--- src/rtl/boxcar_dec_if.sv ---
// Sample-in / decimated-sum-out bundle for boxcar_dec.
// The DUT takes the slave modport; the upstream/downstream side takes master.
interface boxcar_dec_if #(
  parameter int n = 16,
  parameter int r = 64
);
  localparam int m = n + $clog2(r);

  logic signed [n-1:0] in;
  logic                in_v;
  logic signed [m-1:0] out;
  logic                out_v;
  logic                out_r;
  logic                ovf;

  modport master (output in, in_v, out_r, input out, out_v, ovf);
  modport slave  (input in, in_v, out_r, output out, out_v, ovf);
endinterface

--- src/rtl/boxcar_dec.sv ---
// Integrate-and-dump decimator: sums r valid samples at full precision and
// hands each sum to a one-entry valid/ready holding register with sticky ovf.
module boxcar_dec #(
  parameter int n = 16,
  parameter int r = 64
) (
  input  logic         clk,
  input  logic         rst_n,
  boxcar_dec_if.slave  bus
);
  localparam int m  = n + $clog2(r);
  localparam int cw = $clog2(r);
  localparam logic [cw-1:0] CNT_LAST = cw'(r - 1);

  logic signed [m-1:0]  acc_q, acc_d;
  logic [cw-1:0]        cnt_q, cnt_d;
  logic signed [m-1:0]  out_q, out_d;
  logic                 out_v_q, out_v_d;
  logic                 ovf_q, ovf_d;

  logic signed [m-1:0]  sum;
  logic                 dump;
  logic                 hold_free;

  // m > n always holds since r >= 2, so the replication is never empty.
  assign sum       = acc_q + {{(m-n){bus.in[n-1]}}, bus.in};
  assign dump      = bus.in_v && (cnt_q == CNT_LAST);
  assign hold_free = !out_v_q || bus.out_r;

  always_comb begin
    acc_d   = acc_q;
    cnt_d   = cnt_q;
    out_d   = out_q;
    out_v_d = out_v_q;
    ovf_d   = ovf_q;

    if (bus.in_v) begin
      if (dump) begin
        acc_d = '0;
        cnt_d = '0;
      end else begin
        acc_d = sum;
        cnt_d = cnt_q + 1'b1;
      end
    end

    // A dump takes priority over a plain consume; a consume in the same cycle frees the slot.
    if (dump) begin
      if (hold_free) begin
        out_d   = sum;
        out_v_d = 1'b1;
      end else begin
        ovf_d = 1'b1;
      end
    end else if (out_v_q && bus.out_r) begin
      out_v_d = 1'b0;
    end
  end

  always_ff @(posedge clk) begin
    if (!rst_n) begin
      acc_q   <= '0;
      cnt_q   <= '0;
      out_q   <= '0;
      out_v_q <= 1'b0;
      ovf_q   <= 1'b0;
    end else begin
      acc_q   <= acc_d;
      cnt_q   <= cnt_d;
      out_q   <= out_d;
      out_v_q <= out_v_d;
      ovf_q   <= ovf_d;
    end
  end

  assign bus.out   = out_q;
  assign bus.out_v = out_v_q;
  assign bus.ovf   = ovf_q;
endmodule

--- src/flat_wrapper.sv ---
// flat-port wrapper written by rule: the top's interface ports become plain ports
module boxcar_dec_flat 
#(
  parameter int n = 16,
  parameter int r = 64
)
  (clk, rst_n, bus_in, bus_in_v, bus_out_r, bus_out, bus_out_v, bus_ovf);
  boxcar_dec_if #(.n(n), .r(r)) bus_i ();
  input  logic clk;
  input  logic rst_n;
  input wire logic [$bits(bus_i.in)-1:0] bus_in;
  input wire logic [$bits(bus_i.in_v)-1:0] bus_in_v;
  input wire logic [$bits(bus_i.out_r)-1:0] bus_out_r;
  output wire logic [$bits(bus_i.out)-1:0] bus_out;
  output wire logic [$bits(bus_i.out_v)-1:0] bus_out_v;
  output wire logic [$bits(bus_i.ovf)-1:0] bus_ovf;
  assign bus_i.in = bus_in;
  assign bus_i.in_v = bus_in_v;
  assign bus_i.out_r = bus_out_r;
  assign bus_out = bus_i.out;
  assign bus_out_v = bus_i.out_v;
  assign bus_ovf = bus_i.ovf;
  boxcar_dec #(.n(n), .r(r)) u_core (.clk(clk), .rst_n(rst_n), .bus(bus_i));
endmodule
--- config.mk ---
export PLATFORM = asap7
export DESIGN_NAME = boxcar_dec_flat
export DESIGN_NICKNAME = d
export VERILOG_FILES = /design/src/rtl/boxcar_dec_if.sv /design/src/rtl/boxcar_dec.sv /design/src/flat_wrapper.sv
export SDC_FILE = /design/constraint.sdc
export NUM_CORES = 1
export LEC_CHECK = 0
export CORE_ASPECT_RATIO = 0.5
export CORE_MARGIN = 2.5
export CORE_UTILIZATION = 35
export CORNER = TC
export DETAILED_ROUTE_END_ITERATION = 10
export DONT_BUFFER_PORTS = 1
export SYNTH_ARGS = -nofsm -noshare
export SYNTH_HDL_FRONTEND = slang
export SYNTH_SLANG_ARGS = --single-unit
--- constraint.sdc ---
# times in ps, capacitances in fF
create_clock -name clk -period 770 [get_ports clk]
set_input_delay 77 -clock clk [delete_from_list [all_inputs] [get_ports clk]]
set_output_delay 77 -clock clk [all_outputs]
set_load 5 [all_outputs]
Word-level counts from Yosys, hierarchy flattened --
Cells that the tools add are included.
Storage, ports and cells: register bits after elaboration 52, input bits 20, output and inout bits 24, word-level logic and storage cells 23
Cells by class: $add $sub $neg 2, equality and inequality tests 2, mux-type cells 5, bitwise logic cells 1, reduce and logical (&&, ||, !) cells 8
Operator list (count):
- adder 22 bit | 1
- 2-to-1 mux 22 bit | 1
- adder 6 x 1 -> 6 bit (second input constant) | 1
- equality test 6 bit (second input constant) | 1
- 2-to-1 mux 6 bit | 1
- AND reduction 2 bit | 3
- 2-to-1 mux 1 bit | 3
- logical AND 1 bit | 2
- != test 2 bit (second input constant) | 1
- nonzero test 2 bit | 1
- logical NOT 1 bit | 1
- logical OR 1 bit | 1
- NOT 1 bit | 1

Depth between registers and ports, before layout --
Gate-level depths: netlist of run 1.
depth in word-level cells 4, depth in mapped cells 11, mapped depth without buffers 11

Least setup slack after synthesis of run 1 --
Ideal clock, no wire load.
kind input-to-reg, start input port bus_in[0], end register u_core.acc_q[18], library setup time 20.3 ps, data arrival time 333.4 ps, required time 749.7 ps, path slack 416.3 ps, cell stages on the path 10, path buffers 0, cell sequence AND2x2 > FAx1 > MAJx2 > AOI21x1 > AO21x2 > AO22x2 > AO221x1 > XNOR2x1 > AO21x1 > AND3x1
On the way: word-level cells in the longest chain between the ends 2
RTL lines:
- start, declared | RTL line flat_wrapper.sv:11 | input wire logic [$bits(bus_i.in)-1:0] bus_in;
- adder 22 bit | RTL line boxcar_dec.sv:26 | assign sum = acc_q + {{(m-n){bus.in[n-1]}}, bus.in};
- 2-to-1 mux 22 bit | RTL line boxcar_dec.sv:38 | if (dump) begin
- end signal, assigned | RTL line boxcar_dec.sv:62 | acc_q <= '0;
- end signal, assigned | RTL line boxcar_dec.sv:68 | acc_q <= acc_d;
- end, declared | RTL line boxcar_dec.sv:15 | logic signed [m-1:0] acc_q, acc_d;
No other way between the ends. A chain may end at the register's enable or synchronous reset.

Worst setup path in the final report of run 1 --
start register u_core.cnt_q[0], end register u_core.out_q[17] (netlist: u_core.bus.out[17])
On the way: word-level cells in the longest chain between the ends 3
RTL lines:
- start, declared | RTL line boxcar_dec.sv:16 | logic [cw-1:0] cnt_q, cnt_d;
- start signal, assigned | RTL line boxcar_dec.sv:69 | cnt_q <= cnt_d;
- equality test 6 bit | RTL line boxcar_dec.sv:27 | assign dump = bus.in_v && (cnt_q == CNT_LAST);
- logical AND 1 bit | RTL line boxcar_dec.sv:27
- AND reduction 2 bit (no source line)
- end signal, assigned | RTL line boxcar_dec.sv:70 | out_q <= out_d;
- end, declared | RTL line boxcar_dec.sv:17 | logic signed [m-1:0] out_q, out_d;
No other way between the ends.

==> impl_metrics.sql, run 1 <==
INSERT INTO impl_metrics (metric_group, metric, value, unit) VALUES
('outcome', 'outcome', 'completed', ''),
('cells_and_area', 'area.growth.synth_to_final', '1.80', '%'),
('floorplanning', 'num_io_pins', '44', ''),
('floorplanning', 'start_util', '0.370', ''),
('global_routing', 'globalRouteOverflowTotal', '0', ''),
('place', 'gp_congestion', '0.531', ''),
('logic_synthesis', 'post-synth-top-area-fraction', '0.279', ''),
('clock_network', 'cts_buffer_depth', '2', ''),
('worst_setup_path', 'path_class', 'register to register', ''),
('logic_synthesis', 'synth.cell_area', '54.4', 'um^2'),
('power', 'power_density', '4290', 'nW/um^2'),
('route', 'num_vias', '3728', ''),
('route', 'initialDrtViolationCount', '93', ''),
('cells_and_area', 'n_fill_cell', '734', ''),
('floorplanning', 'die_width', '22.6', 'um'),
('floorplanning', 'die-area', '313', 'um^2'),
('floorplanning', 'num_rows', '31', ''),
('route', 'detail_route.wl_per_cell', '2.30', 'um'),
('floorplanning', 'core', '147', 'um^2'),
('sta', 'timing.max_slew.rel_slack', '0.480', ''),
('route', 'post_route_ant_nets', '0', ''),
('route', 'drt_wl_total', '1140', 'um'),
('sta', 'clock-skew-final', '3.85', 'ps'),
('cells_and_area', 'layout_commonest_cell', 'INVx1_ASAP7_75t_R', ''),
('sta', 'timing.fmax', '2590', 'MHz'),
('clock_network', 'post_cts.resized_instances', '0', ''),
('worst_setup_path', 'crit-reg2reg-launch', 'u_core.cnt_q[0]', ''),
('sta', 'rsz0062_at_grt', 'no', ''),
('power', 'p_leak', '47.4', 'nW'),
('worst_setup_path', 'path_max_fanout', '20', ''),
('clock_network', 'clock-sinks', '52', ''),
('clock_network', 'cts_setup_buffers', '0', ''),
('sta', 'holdWs', '16.9', 'ps'),
('cells_and_area', 'layout.nets', '454', ''),
('cells_and_area', 'post_route_cells_drive_above_1_share', '0.348', ''),
('worst_setup_path', 'rrSetupSlack', '385', 'ps'),
('sta', 'setup-violations-final', '0', ''),
('sta', 'finalHoldViolations', '0', ''),
('cells_and_area', 'antenna_cells', '0', ''),
('logic_synthesis', 'syn_area_per_cell', '0.122', 'um^2'),
('worst_setup_path', 'crit_path_start_kind', 'register', ''),
('worst_setup_path', 'timing.reg2reg.worst_path_depth', '6', ''),
('logic_synthesis', 'synth_top_cells_by_area', 'DFFHQNx1_ASAP7_75t_R, XNOR2x2_ASAP7_75t_R, AND2x2_ASAP7_75t_R', ''),
('floorplanning', 'die_height', '13.8', 'um'),
('global_routing', 'grt_use_total', '0.0429', ''),
('logic_synthesis', 'synth.distinct_cells', '37', ''),
('worst_hold_path', 'hp-class', 'input port to register', ''),
('global_routing', 'grt_max_degree', '60', ''),
('logic_synthesis', 'syn_inst', '446', ''),
('global_routing', 'grt_pass1_vias', '3217', ''),
('cells_and_area', 'layout.cells.most_common_list', 'INVx1_ASAP7_75t_R, DFFHQNx1_ASAP7_75t_R, AND2x2_ASAP7_75t_R, AND3x1_ASAP7_75t_R, XNOR2x2_ASAP7_75t_R', ''),
('sta', 'period_needed', '385', 'ps'),
('route', 'drc', '0', ''),
('clock_network', 'path_clk_slew', '28', 'ps'),
('sta', 'final.setup.tns', '0', 'ps'),
('sta', 'slew_viols_final', '0', ''),
('sta', 'worst_slew_pin_slew', '166', 'ps'),
('worst_setup_path', 'cp-endpoint', 'u_core.bus.out[17]', ''),
('clock_network', 'cts.root.buffer_cell', 'BUFx4_ASAP7_75t_R', ''),
('sta', 'final_min_period_over_clock_period', '0.501', ''),
('logic_synthesis', 'postSynthNetCount', '467', ''),
('worst_setup_path', 'critPathLaunch', 'u_core.cnt_q[0]', ''),
('logic_synthesis', 'synthesis.yosys.warnings', '1', ''),
('worst_setup_path', 'r2r-end', 'u_core.bus.out[17]', ''),
('worst_setup_path', 'crit_path_capture_type', 'register', ''),
('logic_synthesis', 'synth-seq-area-share', '0.279', ''),
('logic_synthesis', 'synth_top_cell_by_area', 'DFFHQNx1_ASAP7_75t_R', ''),
('place', 'numPortBuffers', '0', ''),
('clock_network', 'clock_tree.htree_level_count', '2', ''),
('clock_network', 'skew_pair_late_insertion_delay', '59', 'ps'),
('place', 'hpwl', '891', 'um'),
('route', 'detail_route.first_pass.iterations', '4', ''),
('job', 'max-cap-violations', '0', ''),
('clock_network', 'tritoncts', 'done', ''),
('logic_synthesis', 'synth.ff_latch_count', '52', ''),
('clock_network', 'postCtsHoldBufs', '0', ''),
('clock_network', 'clock_buffers_created_by_tritoncts', '5', ''),
('global_routing', 'grt_pass1_wl', '1740', 'um'),
('worst_setup_path', 'required', '818', 'ps'),
('route', 'via_density_per_instance', '7.52', ''),
('power', 'power.ir.vdd_worst', '0.934', 'mV'),
('worst_setup_path', 'cp_data_arrival_time', '433', 'ps');
sequential cells by signal, indices dropped and copies added (netlist names):
signal / count
u_core.cnt_q: 6
u_core.bus.out: 22
u_core.acc_q: 22
u_core.bus.ovf: 1
u_core.bus.out_v: 1
stage by stage:
| stage | area [um^2] | setup WS [ps] | utilization | total power, mW | instances |
|---|---|---|---|---|---|
| floorplan | 54.4 | 416 | - | 0.194 | 446 |
| global placement | 54.6 | 356 | 0.372 | 0.200 | 488 |
| detailed placement | 54.6 | 350 | 0.372 | 0.200 | 488 |
| CTS | 55.4 | 385 | 0.377 | 0.239 | 496 |
| global route | 55.4 | 370 | 0.377 | 0.246 | 496 |
| finish | 55.4 | 385 | 0.377 | 0.238 | 496 |
per-layer routing:
metal / GRT usage / vias to the layer above / routed length, um
M5: 0.0120 / 0 / 45
M4: 0.0181 / 42 / 96
M1: - / 1480 / -
M3: 0.0808 / 177 / 526
M7: 0 / - / 0
M6: 0 / 0 / 0
M2: 0.0976 / 2029 / 474
power by group:
part | switching, mW | internal [mW]
logic | 0.0432 | 0.0538
clock network | 0.0249 | 0.0168
registers | 0.0104 | 0.0886
total | 0.0785 | 0.159
synth_stat cells (all sizes together):
cell	n
AND2	39
AOI22	1
NOR2	14
OA21	23
AO22	11
NAND3	1
XNOR2	41
AO32	8
INV	58
AOI21	4
OAI21	8
AOI211	2
DFFHQN	52
OA222	1
BUF	20
AND4	6
OA211	22
XOR2	7
AO222	1
OR3	10
AO221	5
MAJ	2
AO21	30
OR2	12
AND5	2
OAI22	6
NAND2	24
AND3	34
FA	1
OR5	1
layout make-up:
| cell class | instances | area, um^2 | share of cell area |
|---|---|---|---|
| clock buffer | 8 | 0.773 | 0.0140 |
| inverter | 58 | 2.57 | 0.0464 |
| multi-input combinational | 316 | 35.1 | 0.633 |
| sequential | 52 | 15.2 | 0.274 |
| tap | 62 | 1.81 | 0.0327 |
kinds of logic (layout without fill, tap and decap cells):
kind of cell / count (synthesis) / count (layout) / synth area share
and+or+nand+nor: 143 / 143 / 0.238
AOI/OAI and AO/OA: 122 / 122 / 0.254
adders and majority gates: 3 / 3 / 0.00858
xor gates and xnor gates: 48 / 48 / 0.144
DFF: 52 / 52 / 0.279
buffers and inverters: 78 / 66 / 0.0767
how the worst min path moves through the flow:
stage               startpoint  slack [ps]              end  depth (start not counted)
2_1_floorplan  u_core.cnt_q[1]          64  u_core.cnt_q[1]                          2
3_3_place_gp   u_core.cnt_q[1]          67  u_core.cnt_q[1]                          2
3_5_place_dp   u_core.cnt_q[1]          66  u_core.cnt_q[1]                          2
4_1_cts                  rst_n          17  u_core.cnt_q[4]                          1
5_1_grt                  rst_n          15  u_core.cnt_q[5]                          1
6_report                 rst_n          17  u_core.cnt_q[5]                          1
worst max-delay path, cell delays in order, from the launching register on:
cell,delay (ps)
DFFHQNx1_ASAP7_75t_R,65
OR3x1_ASAP7_75t_R,46
OR3x1_ASAP7_75t_R,43
OR3x1_ASAP7_75t_R,61
NOR2x1_ASAP7_75t_R,86
AND2x2_ASAP7_75t_R,49
AO21x1_ASAP7_75t_R,21
Power figures use the tool's default switching activity.
==> run 2: changes to the inputs <==
==> constraint.sdc (replaced) <==
# times in ps, capacitances in fF
create_clock -name clk -period 360 [get_ports clk]
set_input_delay 36 -clock clk [delete_from_list [all_inputs] [get_ports clk]]
set_output_delay 36 -clock clk [all_outputs]
set_load 5 [all_outputs]
==> impl_metrics.sql, run 2 (synthesis results as in run 1) <==
INSERT INTO impl_metrics (metric_group, metric, value, unit) VALUES
('power', 'report.power.total', '0.523', 'mW'),
('cells_and_area', 'layout_commonest_cell', 'INVx1_ASAP7_75t_R', ''),
('clock_network', 'cts_buffer_depth', '2', ''),
('cells_and_area', 'antenna_cells', '0', ''),
('route', 'm2_length', '499', 'um'),
('route', 'route.m3.wl', '568', 'um'),
('global_routing', 'grt_pass1_vias', '3466', ''),
('place', 'hpwl', '912', 'um'),
('global_routing', 'globalRouteOverflowTotal', '0', ''),
('route', 'drt_wl_total', '1230', 'um'),
('route', 'initialDrtViolationCount', '64', ''),
('place', 'numPortBuffers', '0', ''),
('route', 'drc', '0', ''),
('cells_and_area', 'layout.nets', '484', ''),
('sta', 'timing.max_slew.rel_slack', '0.485', ''),
('clock_network', 'tritoncts', 'done', ''),
('sta', 'slew_viols_final', '0', ''),
('floorplanning', 'num_rows', '31', ''),
('clock_network', 'clock-sinks', '52', ''),
('sta', 'final_min_period_over_clock_period', '0.975', ''),
('cells_and_area', 'final_area', '57.8', 'um^2'),
('sta', 'setup-violations-final', '0', ''),
('power', 'power_density', '9050', 'nW/um^2'),
('global_routing', 'grt_pass1_wl', '1880', 'um'),
('sta', 'final.setup.tns', '0', 'ps'),
('outcome', 'outcome', 'completed', ''),
('cells_and_area', 'layout.cells.most_common_list', 'INVx1_ASAP7_75t_R, DFFHQNx1_ASAP7_75t_R, AND2x2_ASAP7_75t_R, AND3x1_ASAP7_75t_R, XNOR2x2_ASAP7_75t_R', ''),
('sta', 'period_needed', '351', 'ps'),
('sta', 'postLayoutSetupSlackWorst', '9.13', 'ps'),
('cells_and_area', 'seq_area', '15.2', 'um^2'),
('clock_network', 'skew_pair_late_insertion_delay', '59', 'ps'),
('cells_and_area', 'area.growth.synth_to_final', '6.22', '%'),
('place', 'place_area', '56.1', 'um^2'),
('power', 'power.ir.vdd_worst', '2.35', 'mV'),
('clock_network', 'clock_tree.htree_level_count', '2', ''),
('clock_network', 'post_cts.resized_instances', '0', ''),
('worst_setup_path', 'crit_path_capture_type', 'register', ''),
('sta', 'timing.fmax', '2850', 'MHz'),
('worst_setup_path', 'cpMaxStageDelayCell', 'DFFHQNx1_ASAP7_75t_R', ''),
('sta', 'holdWs', '3.32', 'ps'),
('power', 'p_leak', '51.2', 'nW'),
('cells_and_area', 'n_fill_cell', '740', ''),
('route', 'post_route_ant_nets', '0', ''),
('sta', 'finalHoldViolations', '0', ''),
('worst_hold_path', 'hp-class', 'input port to register', ''),
('floorplanning', 'core', '147', 'um^2'),
('clock_network', 'cts.root.buffer_cell', 'BUFx4_ASAP7_75t_R', ''),
('floorplanning', 'num_io_pins', '44', ''),
('floorplanning', 'start_util', '0.370', ''),
('global_routing', 'grt_max_degree', '49', ''),
('clock_network', 'clock_buffers_created_by_tritoncts', '5', ''),
('place', 'pre_cts_slack', '5.16', 'ps'),
('worst_setup_path', 'crit_path_cell_trace', 'XNOR2x1, AND2x2, AO32x1, AO21x1, AO221x1, AND2x2, AO21x1, XOR2x2, AO32x1', ''),
('cells_and_area', 'total_area_of_multi_input_combinational_cells', '35.1', 'um^2'),
('cells_and_area', 'layoutNonFillerInstCount', '525', ''),
('route', 'm4_wirelength', '101', 'um'),
('worst_setup_path', 'path_class', 'register to register', ''),
('cells_and_area', 'post_route_cells_drive_above_1_share', '0.389', ''),
('route', 'num_vias', '3832', ''),
('cells_and_area', 'postLayoutCoreUtil', '0.393', ''),
('global_routing', 'grt_use_total', '0.0468', ''),
('sta', 'worst_slew_pin_slew', '165', 'ps'),
('floorplanning', 'die_height', '13.8', 'um'),
('route', 'detail_route.wl_per_cell', '2.34', 'um'),
('sta', 'clock-skew-final', '4.57', 'ps'),
('worst_setup_path', 'crit_path_start_kind', 'register', ''),
('place', 'gp_congestion', '0.544', ''),
('route', 'via_density_per_instance', '7.30', ''),
('worst_setup_path', 'path_max_fanout', '5', ''),
('worst_setup_path', 'cp_data_arrival_time', '398', 'ps'),
('route', 'detail_route.first_pass.iterations', '4', ''),
('place', 'dp_cells', '505', ''),
('floorplanning', 'die-area', '313', 'um^2'),
('worst_setup_path', 'required', '407', 'ps'),
('job', 'max-cap-violations', '0', ''),
('worst_setup_path', 'max_stage_delay', '71', 'ps'),
('sta', 'rsz0062_at_grt', 'yes', ''),
('clock_network', 'path_clk_slew', '30', 'ps'),
('floorplanning', 'die_width', '22.6', 'um');
[run 2: changes by cell type in the layout (fill, tap and decap cells not counted)]
cell	before	now
BUFx4f_ASAP7_75t_R	1	0
INVx3_ASAP7_75t_R	0	2
BUFx2_ASAP7_75t_R	2	7
BUFx3_ASAP7_75t_R	0	23
[run 2: area by class of cell]
type	instances	share of cell area
inverter	58	0.0444
timing repair buffer	30	0.0437
tap	62	0.0313
clock inverter	2	0.00252
clock buffer	5	0.00883
sequential	52	0.262
multi-input combinational	316	0.607
[run 2: repair_timing]
item                                    in CTS  in global routing
endpoints found under the setup margin       0                  3
hold buffers                                 6                  1
endpoints found under the hold margin       48                  1
setup buffers                                0                  6
[run 2: final timing paths]
check | startpoint | to | slack (ps) | depth (start not counted)
setup / recovery | u_core.acc_q[5] | u_core.acc_q[15] | 9 | 9
hold / removal | bus_in_v | u_core.acc_q[16] | 3 | 2
setup reg to reg | u_core.acc_q[5] | u_core.acc_q[15] | 9 | 9
hold reg to reg | u_core.cnt_q[3] | u_core.cnt_q[3] | 66 | 2
[run 2: critical path, delay by kind of cell (launching register included)]
kind | cells | cell delay (ps)
and+or+nand+nor | 2 | 55
DFF | 1 | 71
xor gates and xnor gates | 2 | 73
AOI/OAI and AO/OA | 5 | 138
[run 2: report_power, final]
| part | total, mW | internal [mW] | switching (mW) |
|---|---|---|---|
| combinational | 0.233 | 0.128 | 0.105 |
| clock | 0.0855 | 0.0279 | 0.0576 |
| sequential | 0.204 | 0.189 | 0.0151 |
[run 2: per-layer routing]
metal  vias to the layer above  GRT usage  share of wire
M6                           0          0              0
M4                          44     0.0159          0.082
M7                           -          0              0
M1                        1537          -              -
M5                           0     0.0143          0.046
M3                         164     0.0910           0.46
M2                        2087      0.105           0.41
==> run 3: changes to the inputs <==
--- a/config.mk
+++ b/config.mk
@@ -11,6 +11,7 @@
 export CORNER = TC
 export DETAILED_ROUTE_END_ITERATION = 10
 export DONT_BUFFER_PORTS = 1
+export HOLD_SLACK_MARGIN = 8.0
 export SYNTH_ARGS = -nofsm -noshare
 export SYNTH_HDL_FRONTEND = slang
 export SYNTH_SLANG_ARGS = --single-unit
==> impl_metrics.sql, run 3 (synthesis results as in run 1) <==
INSERT INTO impl_metrics (metric_group, metric, value, unit) VALUES
('outcome', 'outcome', 'completed', ''),
('power', 'power.ir.vdd_worst', '2.36', 'mV'),
('worst_setup_path', 'worst-path-buf-inv', '0', ''),
('cells_and_area', 'antenna_cells', '0', ''),
('cells_and_area', 'area.growth.synth_to_final', '6.35', '%'),
('global_routing', 'grt_pass1_wl', '1890', 'um'),
('floorplanning', 'start_util', '0.370', ''),
('sta', 'worst_slew_pin_slew', '188', 'ps'),
('place', 'place_area', '56.1', 'um^2'),
('worst_hold_path', 'hp-class', 'input port to register', ''),
('global_routing', 'globalRouteOverflowTotal', '0', ''),
('floorplanning', 'die-area', '313', 'um^2'),
('cells_and_area', 'layout.cells.most_common_list', 'INVx1_ASAP7_75t_R, DFFHQNx1_ASAP7_75t_R, AND2x2_ASAP7_75t_R, AND3x1_ASAP7_75t_R, XNOR2x2_ASAP7_75t_R', ''),
('sta', 'postLayoutSetupSlackWorst', '9.88', 'ps'),
('power', 'power_density', '9070', 'nW/um^2'),
('route', 'detail_route.wl_per_cell', '2.35', 'um'),
('place', 'gp_congestion', '0.544', ''),
('job', 'max-cap-violations', '0', ''),
('clock_network', 'path_clk_slew', '31', 'ps'),
('cells_and_area', 'layout_commonest_cell', 'INVx1_ASAP7_75t_R', ''),
('route', 'via_density_per_instance', '7.32', ''),
('route', 'drt_wl_total', '1240', 'um'),
('sta', 'setup-violations-final', '0', ''),
('cells_and_area', 'layoutNonFillerInstCount', '526', ''),
('clock_network', 'cts.root.buffer_cell', 'BUFx4_ASAP7_75t_R', ''),
('worst_setup_path', 'crit_path_capture_type', 'register', ''),
('worst_setup_path', 'required', '407', 'ps'),
('clock_network', 'clock-sinks', '52', ''),
('sta', 'timing.max_slew.rel_slack', '0.411', ''),
('route', 'initialDrtViolationCount', '84', ''),
('floorplanning', 'die_height', '13.8', 'um'),
('route', 'route.m3.wl', '574', 'um'),
('route', 'post_route_ant_nets', '0', ''),
('clock_network', 'tritoncts', 'done', ''),
('route', 'num_vias', '3851', ''),
('route', 'm2_length', '511', 'um'),
('place', 'hpwl', '912', 'um'),
('clock_network', 'skew_pair_late_insertion_delay', '60', 'ps'),
('place', 'numPortBuffers', '0', ''),
('worst_setup_path', 'path_max_fanout', '5', ''),
('route', 'detail_route.first_pass.iterations', '4', ''),
('sta', 'slew_viols_final', '0', ''),
('place', 'pre_cts_slack', '5.16', 'ps'),
('worst_setup_path', 'rrSetupSlack', '10', 'ps'),
('clock_network', 'post_cts.resized_instances', '0', ''),
('worst_setup_path', 'critical_path.top_delay_family', 'compound AO/OA/AOI/OAI gates', ''),
('global_routing', 'grt_max_degree', '54', ''),
('sta', 'final_min_period_over_clock_period', '0.973', ''),
('global_routing', 'grt_use_total', '0.0471', ''),
('cells_and_area', 'post_route_cells_drive_above_1_share', '0.390', ''),
('sta', 'rsz0062_at_grt', 'yes', ''),
('route', 'm4_wirelength', '97', 'um'),
('worst_setup_path', 'max_stage_delay', '71', 'ps'),
('floorplanning', 'core', '147', 'um^2'),
('cells_and_area', 'postLayoutCoreUtil', '0.394', ''),
('cells_and_area', 'n_fill_cell', '742', ''),
('cells_and_area', 'final_area', '57.8', 'um^2'),
('sta', 'finalHoldViolations', '0', ''),
('floorplanning', 'num_rows', '31', ''),
('cells_and_area', 'layout.nets', '485', ''),
('clock_network', 'clock_buffers_created_by_tritoncts', '5', ''),
('clock_network', 'clock_tree.htree_level_count', '2', ''),
('power', 'report.power.total', '0.525', 'mW'),
('worst_setup_path', 'crit_path_start_kind', 'register', ''),
('worst_setup_path', 'cpMaxStageDelayCell', 'DFFHQNx1_ASAP7_75t_R', ''),
('worst_setup_path', 'crit_path_cell_trace', 'XNOR2x1, AND2x2, AO32x1, AO21x1, AO221x1, AND2x2, AO21x1, XOR2x2, AO32x1', ''),
('route', 'drc', '0', ''),
('worst_setup_path', 'path_class', 'register to register', ''),
('clock_network', 'cts_buffer_depth', '2', ''),
('worst_setup_path', 'cp_data_arrival_time', '397', 'ps'),
('global_routing', 'grt_pass1_vias', '3477', ''),
('floorplanning', 'die_width', '22.6', 'um'),
('floorplanning', 'num_io_pins', '44', ''),
('sta', 'period_needed', '350', 'ps'),
('power', 'p_leak', '51.3', 'nW'),
('sta', 'clock-skew-final', '4.41', 'ps'),
('sta', 'timing.fmax', '2860', 'MHz'),
('place', 'dp_cells', '505', '');
==> run 3: cell types whose count changed in the layout (fill, tap and decap cells not counted), sizes merged <==
cell | previous run | this run
BUF | 35 | 36
==> run 3: report_power, final <==
part | leakage, nW | internal [mW] | switching [mW] | total [mW]
Sequential | 11.5 | 0.189 | 0.0151 | 0.204
Clock | 0.750 | 0.0279 | 0.0582 | 0.0861
Combinational | 39.0 | 0.128 | 0.106 | 0.234
==> run 3: routing by layer <==
| metal | vias to the layer above | GRT usage | part of all wire |
|---|---|---|---|
| M1 | 1540 | - | - |
| M2 | 2097 | 0.107 | 0.41 |
| M3 | 170 | 0.0919 | 0.46 |
| M4 | 44 | 0.0154 | 0.078 |
| M5 | 0 | 0.0138 | 0.044 |
| M6 | 0 | 0 | 0 |
| M7 | - | 0 | 0 |
==> run 3: per-stage QoR <==
stage / hold slack, ps / setup TNS (ps)
6_report: 10.5 / 0
5_1_grt: 8.86 / -7.74
4_1_cts: 9.08 / 0
3_5_place_dp: 45.0 / 0
3_3_place_gp: 44.9 / 0
2_1_floorplan: 57.3 / 0
==> run 3: layout make-up <==
class / instances / area, um^2 / share of cell area
Multi-Input combinational cell: 316 / 35.1 / 0.606
Sequential cell: 52 / 15.2 / 0.262
Timing Repair Buffer: 31 / 2.60 / 0.0449
Inverter: 58 / 2.57 / 0.0444
Tap cell: 62 / 1.81 / 0.0313
Clock buffer: 5 / 0.510 / 0.00882
Clock inverter: 2 / 0.146 / 0.00252
==> run 3: repair_timing <==
item,in CTS,in global routing
hold buffers,8,0
hold endpoints to repair,52,0
setup endpoints to repair,0,3
setup buffers,0,6
==> run 3: worst paths after layout <==
kind / start / end / cells after the start
setup / recovery: u_core.acc_q[5] / u_core.acc_q[15] / 9
hold / removal: bus_in_v / u_core.acc_q[19] / 3
setup reg to reg: u_core.acc_q[5] / u_core.acc_q[15] / 9
hold reg to reg: u_core.cnt_q[3] / u_core.cnt_q[3] / 2
==> run 3: worst register-to-register path: stages (launching register included) <==
cell and delay [ps]:
DFFHQNx1_ASAP7_75t_R 71, XNOR2x1_ASAP7_75t_R 39, AND2x2_ASAP7_75t_R 29, AO32x1_ASAP7_75t_R 28, AO21x1_ASAP7_75t_R 27, AO221x1_ASAP7_75t_R 35
AND2x2_ASAP7_75t_R 26, AO21x1_ASAP7_75t_R 23, XOR2x2_ASAP7_75t_R 35, AO32x1_ASAP7_75t_R 25
